<file path="src/rtl/maze_mem_arbiter.sv">
// Two-requester arbiter for the single-bit maze cell memory: solver (A) and host (B)
// share one port with bounded bursts, round-robin tie break and per-requester read return.
module maze_mem_arbiter #(
    parameter int BURST_MAX = 4
) (
    input  logic       clk,
    input  logic       rst,
    input  logic       aReq,
    input  logic       aWr,
    input  logic [7:0] aAddr,
    input  logic       aWData,
    output logic       aGnt,
    output logic       aRData,
    output logic       aRValid,
    input  logic       bReq,
    input  logic       bWr,
    input  logic [7:0] bAddr,
    input  logic       bWData,
    output logic       bGnt,
    output logic       bRData,
    output logic       bRValid,
    output logic       memEn,
    output logic       memWr,
    output logic [7:0] memAddr,
    output logic       memWData,
    input  logic       memRData,
    output logic [7:0] conflictCnt
);

    localparam logic [1:0] ST_IDLE  = 2'd0;
    localparam logic [1:0] ST_GNT_A = 2'd1;
    localparam logic [1:0] ST_GNT_B = 2'd2;
    localparam logic [3:0] BURST_LIM = 4'(BURST_MAX);

    logic [1:0] state_r;
    logic [1:0] state_nxt_s;
    logic       last_gnt_a_r;
    logic [3:0] burst_cnt_r;
    logic [3:0] burst_inc_s;
    logic       burst_full_s;
    logic       access_a_s;
    logic       access_b_s;
    logic       a_rd_pend_r;
    logic       b_rd_pend_r;
    logic [7:0] addr_hold_r;
    logic       wdata_hold_r;
    logic [7:0] conflict_cnt_r;

    assign access_a_s = (state_r == ST_GNT_A) && aReq;
    assign access_b_s = (state_r == ST_GNT_B) && bReq;

    // Saturating burst count as it will stand after the current access
    always_comb begin
        if (burst_cnt_r >= BURST_LIM) begin
            burst_inc_s = BURST_LIM;
        end else begin
            burst_inc_s = burst_cnt_r + 4'd1;
        end
        burst_full_s = (burst_inc_s == BURST_LIM);
    end

    // Next-state selection: hand over on release or on a full burst with the other side waiting
    always_comb begin
        state_nxt_s = state_r;
        case (state_r)
            ST_IDLE: begin
                if (aReq && bReq) begin
                    state_nxt_s = last_gnt_a_r ? ST_GNT_B : ST_GNT_A;
                end else if (aReq) begin
                    state_nxt_s = ST_GNT_A;
                end else if (bReq) begin
                    state_nxt_s = ST_GNT_B;
                end else begin
                    state_nxt_s = ST_IDLE;
                end
            end
            ST_GNT_A: begin
                if (!aReq || (burst_full_s && bReq)) begin
                    state_nxt_s = bReq ? ST_GNT_B : ST_IDLE;
                end else begin
                    state_nxt_s = ST_GNT_A;
                end
            end
            ST_GNT_B: begin
                if (!bReq || (burst_full_s && aReq)) begin
                    state_nxt_s = aReq ? ST_GNT_A : ST_IDLE;
                end else begin
                    state_nxt_s = ST_GNT_B;
                end
            end
            default: state_nxt_s = ST_IDLE;
        endcase
    end

    // Grant state, round-robin pointer and burst counter
    always_ff @(posedge clk or negedge rst) begin
        if (!rst) begin
            state_r      <= ST_IDLE;
            last_gnt_a_r <= 1'b0;
            burst_cnt_r  <= 4'd0;
        end else begin
            state_r <= state_nxt_s;
            if ((state_nxt_s != state_r) && (state_nxt_s != ST_IDLE)) begin
                burst_cnt_r  <= 4'd0;
                last_gnt_a_r <= (state_nxt_s == ST_GNT_A);
            end else if (state_nxt_s == ST_IDLE) begin
                burst_cnt_r  <= 4'd0;
                last_gnt_a_r <= last_gnt_a_r;
            end else if (access_a_s || access_b_s) begin
                burst_cnt_r  <= burst_inc_s;
                last_gnt_a_r <= last_gnt_a_r;
            end else begin
                burst_cnt_r  <= burst_cnt_r;
                last_gnt_a_r <= last_gnt_a_r;
            end
        end
    end

    // Memory port mux; address and data hold their last value when no access is issued
    always_comb begin
        if (access_a_s) begin
            memEn    = 1'b1;
            memWr    = aWr;
            memAddr  = aAddr;
            memWData = aWData;
        end else if (access_b_s) begin
            memEn    = 1'b1;
            memWr    = bWr;
            memAddr  = bAddr;
            memWData = bWData;
        end else begin
            memEn    = 1'b0;
            memWr    = 1'b0;
            memAddr  = addr_hold_r;
            memWData = wdata_hold_r;
        end
    end

    // Read-return tracking, held address/data and the saturating conflict counter
    always_ff @(posedge clk or negedge rst) begin
        if (!rst) begin
            a_rd_pend_r    <= 1'b0;
            b_rd_pend_r    <= 1'b0;
            addr_hold_r    <= 8'd0;
            wdata_hold_r   <= 1'b0;
            conflict_cnt_r <= 8'd0;
        end else begin
            a_rd_pend_r  <= access_a_s && !aWr;
            b_rd_pend_r  <= access_b_s && !bWr;
            addr_hold_r  <= memAddr;
            wdata_hold_r <= memWData;
            if (aReq && bReq && (conflict_cnt_r != 8'hFF)) begin
                conflict_cnt_r <= conflict_cnt_r + 8'd1;
            end else begin
                conflict_cnt_r <= conflict_cnt_r;
            end
        end
    end

    assign aGnt        = (state_r == ST_GNT_A);
    assign bGnt        = (state_r == ST_GNT_B);
    assign aRValid     = a_rd_pend_r;
    assign bRValid     = b_rd_pend_r;
    assign aRData      = a_rd_pend_r & memRData;
    assign bRData      = b_rd_pend_r & memRData;
    assign conflictCnt = conflict_cnt_r;

endmodule

</file>
<file path="config.mk">
export PLATFORM = ihp-sg13g2
export DESIGN_NAME = maze_mem_arbiter
export DESIGN_NICKNAME = d
export VERILOG_FILES = /design/src/rtl/maze_mem_arbiter.sv
export SDC_FILE = /design/constraint.sdc
export NUM_CORES = 1
export LEC_CHECK = 0
export BUFFER_PORTS_ARGS = -buffer_cell sg13g2_buf_2
export CORE_MARGIN = 24
export CORE_UTILIZATION = 54
export DETAILED_ROUTE_END_ITERATION = 12
export GPL_TIMING_DRIVEN = 0
export PLACE_DENSITY = 0.86
export RECOVER_POWER = 25
export SYNTH_ARGS = -nofsm -noshare
export SYNTH_HDL_FRONTEND = slang
export SYNTH_SLANG_ARGS = --single-unit
</file>
<file path="constraint.sdc">
create_clock -name clk -period 2.3 [get_ports clk]
set_clock_uncertainty 0.1 [all_clocks]
set_input_delay 0.23 -clock clk [delete_from_list [all_inputs] [get_ports clk]]
set_output_delay 0.23 -clock clk [all_outputs]
set_load 0.1 [all_outputs]
</file>
==> out/results.ini <==
[status]
outcome=finished, final reports clean

[sta]
tightest_slew_ns=0.225
post-route-min-period_ns=1.98
drv_fanout=0
setup-tns-final_ns=0
whs_ns=0.0557
fin_crit_sh=0.861
slew_viol_final=0
fin_ws_ns=0.319
rsz0062_at_grt=no
finalSetupViolations=0
hold_violations=0
max_freq_ghz=0.505
relSlewSlack=0.910

[power]
pwr-share-comb=0.449
peakVddDrop_mv=4.30
p_seq_frac=0.472
p_leak_nw=87.4
switching_share=0.413
p_sw_mw=0.714
finalPower_mw=1.73
clkPwrFrac=0.080
p_int_mw=1.01
power.density_nw_per_um2=600

[setup_path]
cp_common_cell=buf_1
cp-end-kind=primary output
crit_family=buffers and inverters
crit_path_cell_trace=buf_8 > buf_1 > nor2b_2 > nand2_1 > buf_4 > buf_1 > mux2_1 > buf_2
r2r_start=state_r[0]$_DFF_PN0_
worstSetupStartpointType=flip-flop
slowest_stage=buf_2
cpPeakStageDelay_ns=0.22
cp_num_cells=8
worstRegToRegCells=8
crit_start=state_r[0]$_DFF_PN0_
worst-path-buf-inv=5
critPathKind=reg -> out
worstPathRequired_ns=1.97
cp_data_arrival_time_ns=1.65
cp_max_fo=8

[synth]
ys_warn_count=1
yosys-top-cells-area=dfrbpq_1 53%, mux2_1 15%, a21oi_1 3.9%
synth.ff_latch_count=25
synth_top_area_share=0.530
netlist_area_um2=2310
ys_seq_area_frac=0.530
synth.distinct_cells=26
synth_nets=143
syn_inst=118
synth_top_area_cell=dfrbpq_1
ys.flop_type=dfrbpq_1
synth.avg_cell_area_um2=19.6

[die]
rows=16
coreArea_um2=3950
nWellTaps=0
start_util=0.585
die_area_um2=12900
die_x_um=113
dieHeight_um=113
io_pins=50

[finish]
syn_to_final_growth_pct=24.7
fin_nets=208
drive_gt1_frac=0.337
final.fill_count=183
utilization=0.729
final_cell_mix=53 x buf_2, 25 x dfrbpq_1, 19 x mux2_1
final_common_cell=buf_2
diodes=0

[clock_network]
clkTransAtPathRegs_ns=0.07
clock_sinks=25
clockBufferDepth=2
htreeDepth=2
hold_buffers=0
cts_tree=built
clk_latency_ns=0.20
root_buffer=buf_2
cts_resized=0
cts_setup_buffers=0
cts_inserted_buffers=5

[min_path]
min_path_cells=2
hold_class=in -> reg
hold_path.startpoint=aWr

[routing]
vias=1073
remaining_drc_errors=0
drt_iter0_markers=72
antenna_left=0
wl_mm=4.93
avgViaCountPerCell=5.83
drt-wirelength-per-cell_um=26.8
drt-pass1-iter-count=4

[grt]
grt_overflow=0
grtUsageTotal=0.0526
grt_max_degree=9
grt_pass1_wl_mm=7.26
antenna_found_initial=0
grt_pass1_vias=1075

[placed_design]
finalWeightedCongestion=0.565
dp_hpwl_mm=4.13
portBuffers=48
place_ws_ns=0.541

[flow_run]
max_cap_viol_count=0

-- flip-flops by register name, summed over array words and instances (netlist names) --
| register | cells |
|---|---|
| addr_hold_r | 8 |
| conflictCnt | 8 |
| burst_cnt_r | 3 |
| state_r | 2 |
| aRValid | 1 |
| bRValid | 1 |
| last_gnt_a_r | 1 |
| wdata_hold_r | 1 |
-- worst paths after layout --
kind | endpoint | slack (ns)
min in group asynchronous | state_r[1]$_DFF_PN0_ | 0.39
hold reg to reg | burst_cnt_r[0]$_DFF_PN0_ | 0.20
max in group asynchronous | burst_cnt_r[1]$_DFF_PN0_ | 1.59
setup / recovery | memAddr[5] | 0.32
setup reg to reg | addr_hold_r[5]$_DFF_PN0_ | 0.84
hold / removal | aRValid$_DFF_PN0_ | 0.06
-- final cells by class --
cell class	count	area, um^2	area share
clock inverter	3	16.3	0.00567
inverter	5	27.2	0.00945
timing repair buffer	58	508	0.176
buffer	5	92.5	0.0321
sequential	25	1220	0.425
multi-input combinational	83	965	0.335
clock buffer	5	45.4	0.0158
-- power by group through the flow --
| stage | registers (mW) | logic (mW) | clock network (mW) |
|---|---|---|---|
| after floorplan | 0.976 | 0.468 | 0 |
| after global placement | 0.820 | 0.766 | 0 |
| after detailed placement | 0.827 | 0.782 | 0 |
| after CTS | 0.815 | 0.784 | 0.143 |
| after global routing | 0.824 | 0.811 | 0.159 |
| final | 0.815 | 0.775 | 0.138 |
-- routing by layer --
metal / vias to the layer above / global-route usage / wire, um
Metal4: 0 / 0 / 33
Metal1: 562 / - / -
Metal5: - / 0 / 0
Metal2: 499 / 0.130 / 2610
Metal3: 12 / 0.0855 / 2290
-- Yosys cell counts (2+ instances only) --
master,n
a21o_1,2
a21oi_1,10
and2_1,4
and3_1,2
buf_8,3
dfrbpq_1,25
inv_1,5
mux2_1,19
mux2_2,2
nand2_1,6
nand2b_1,3
nand3_1,9
nand4_1,2
nor2_1,10
nor2b_2,2
o21ai_1,4
-- cells by family (layout without fill, tap and decap cells) --
group	Yosys count	after routing	share of synthesized area
compound gates	17	17	0.0707
xor+xnor	1	1	0.00628
buf+inv	10	76	0.0518
flops	25	25	0.530
mux	21	21	0.167
simple gates	44	44	0.174
-- per-stage QoR --
stage / instances / instance area, um^2
after floorplan: 118 / 2310
after global placement: 166 / 2750
after global routing: 184 / 2880
final: 184 / 2880
after detailed placement: 176 / 2820
after CTS: 184 / 2880
(Power assumes the default switching activity.)
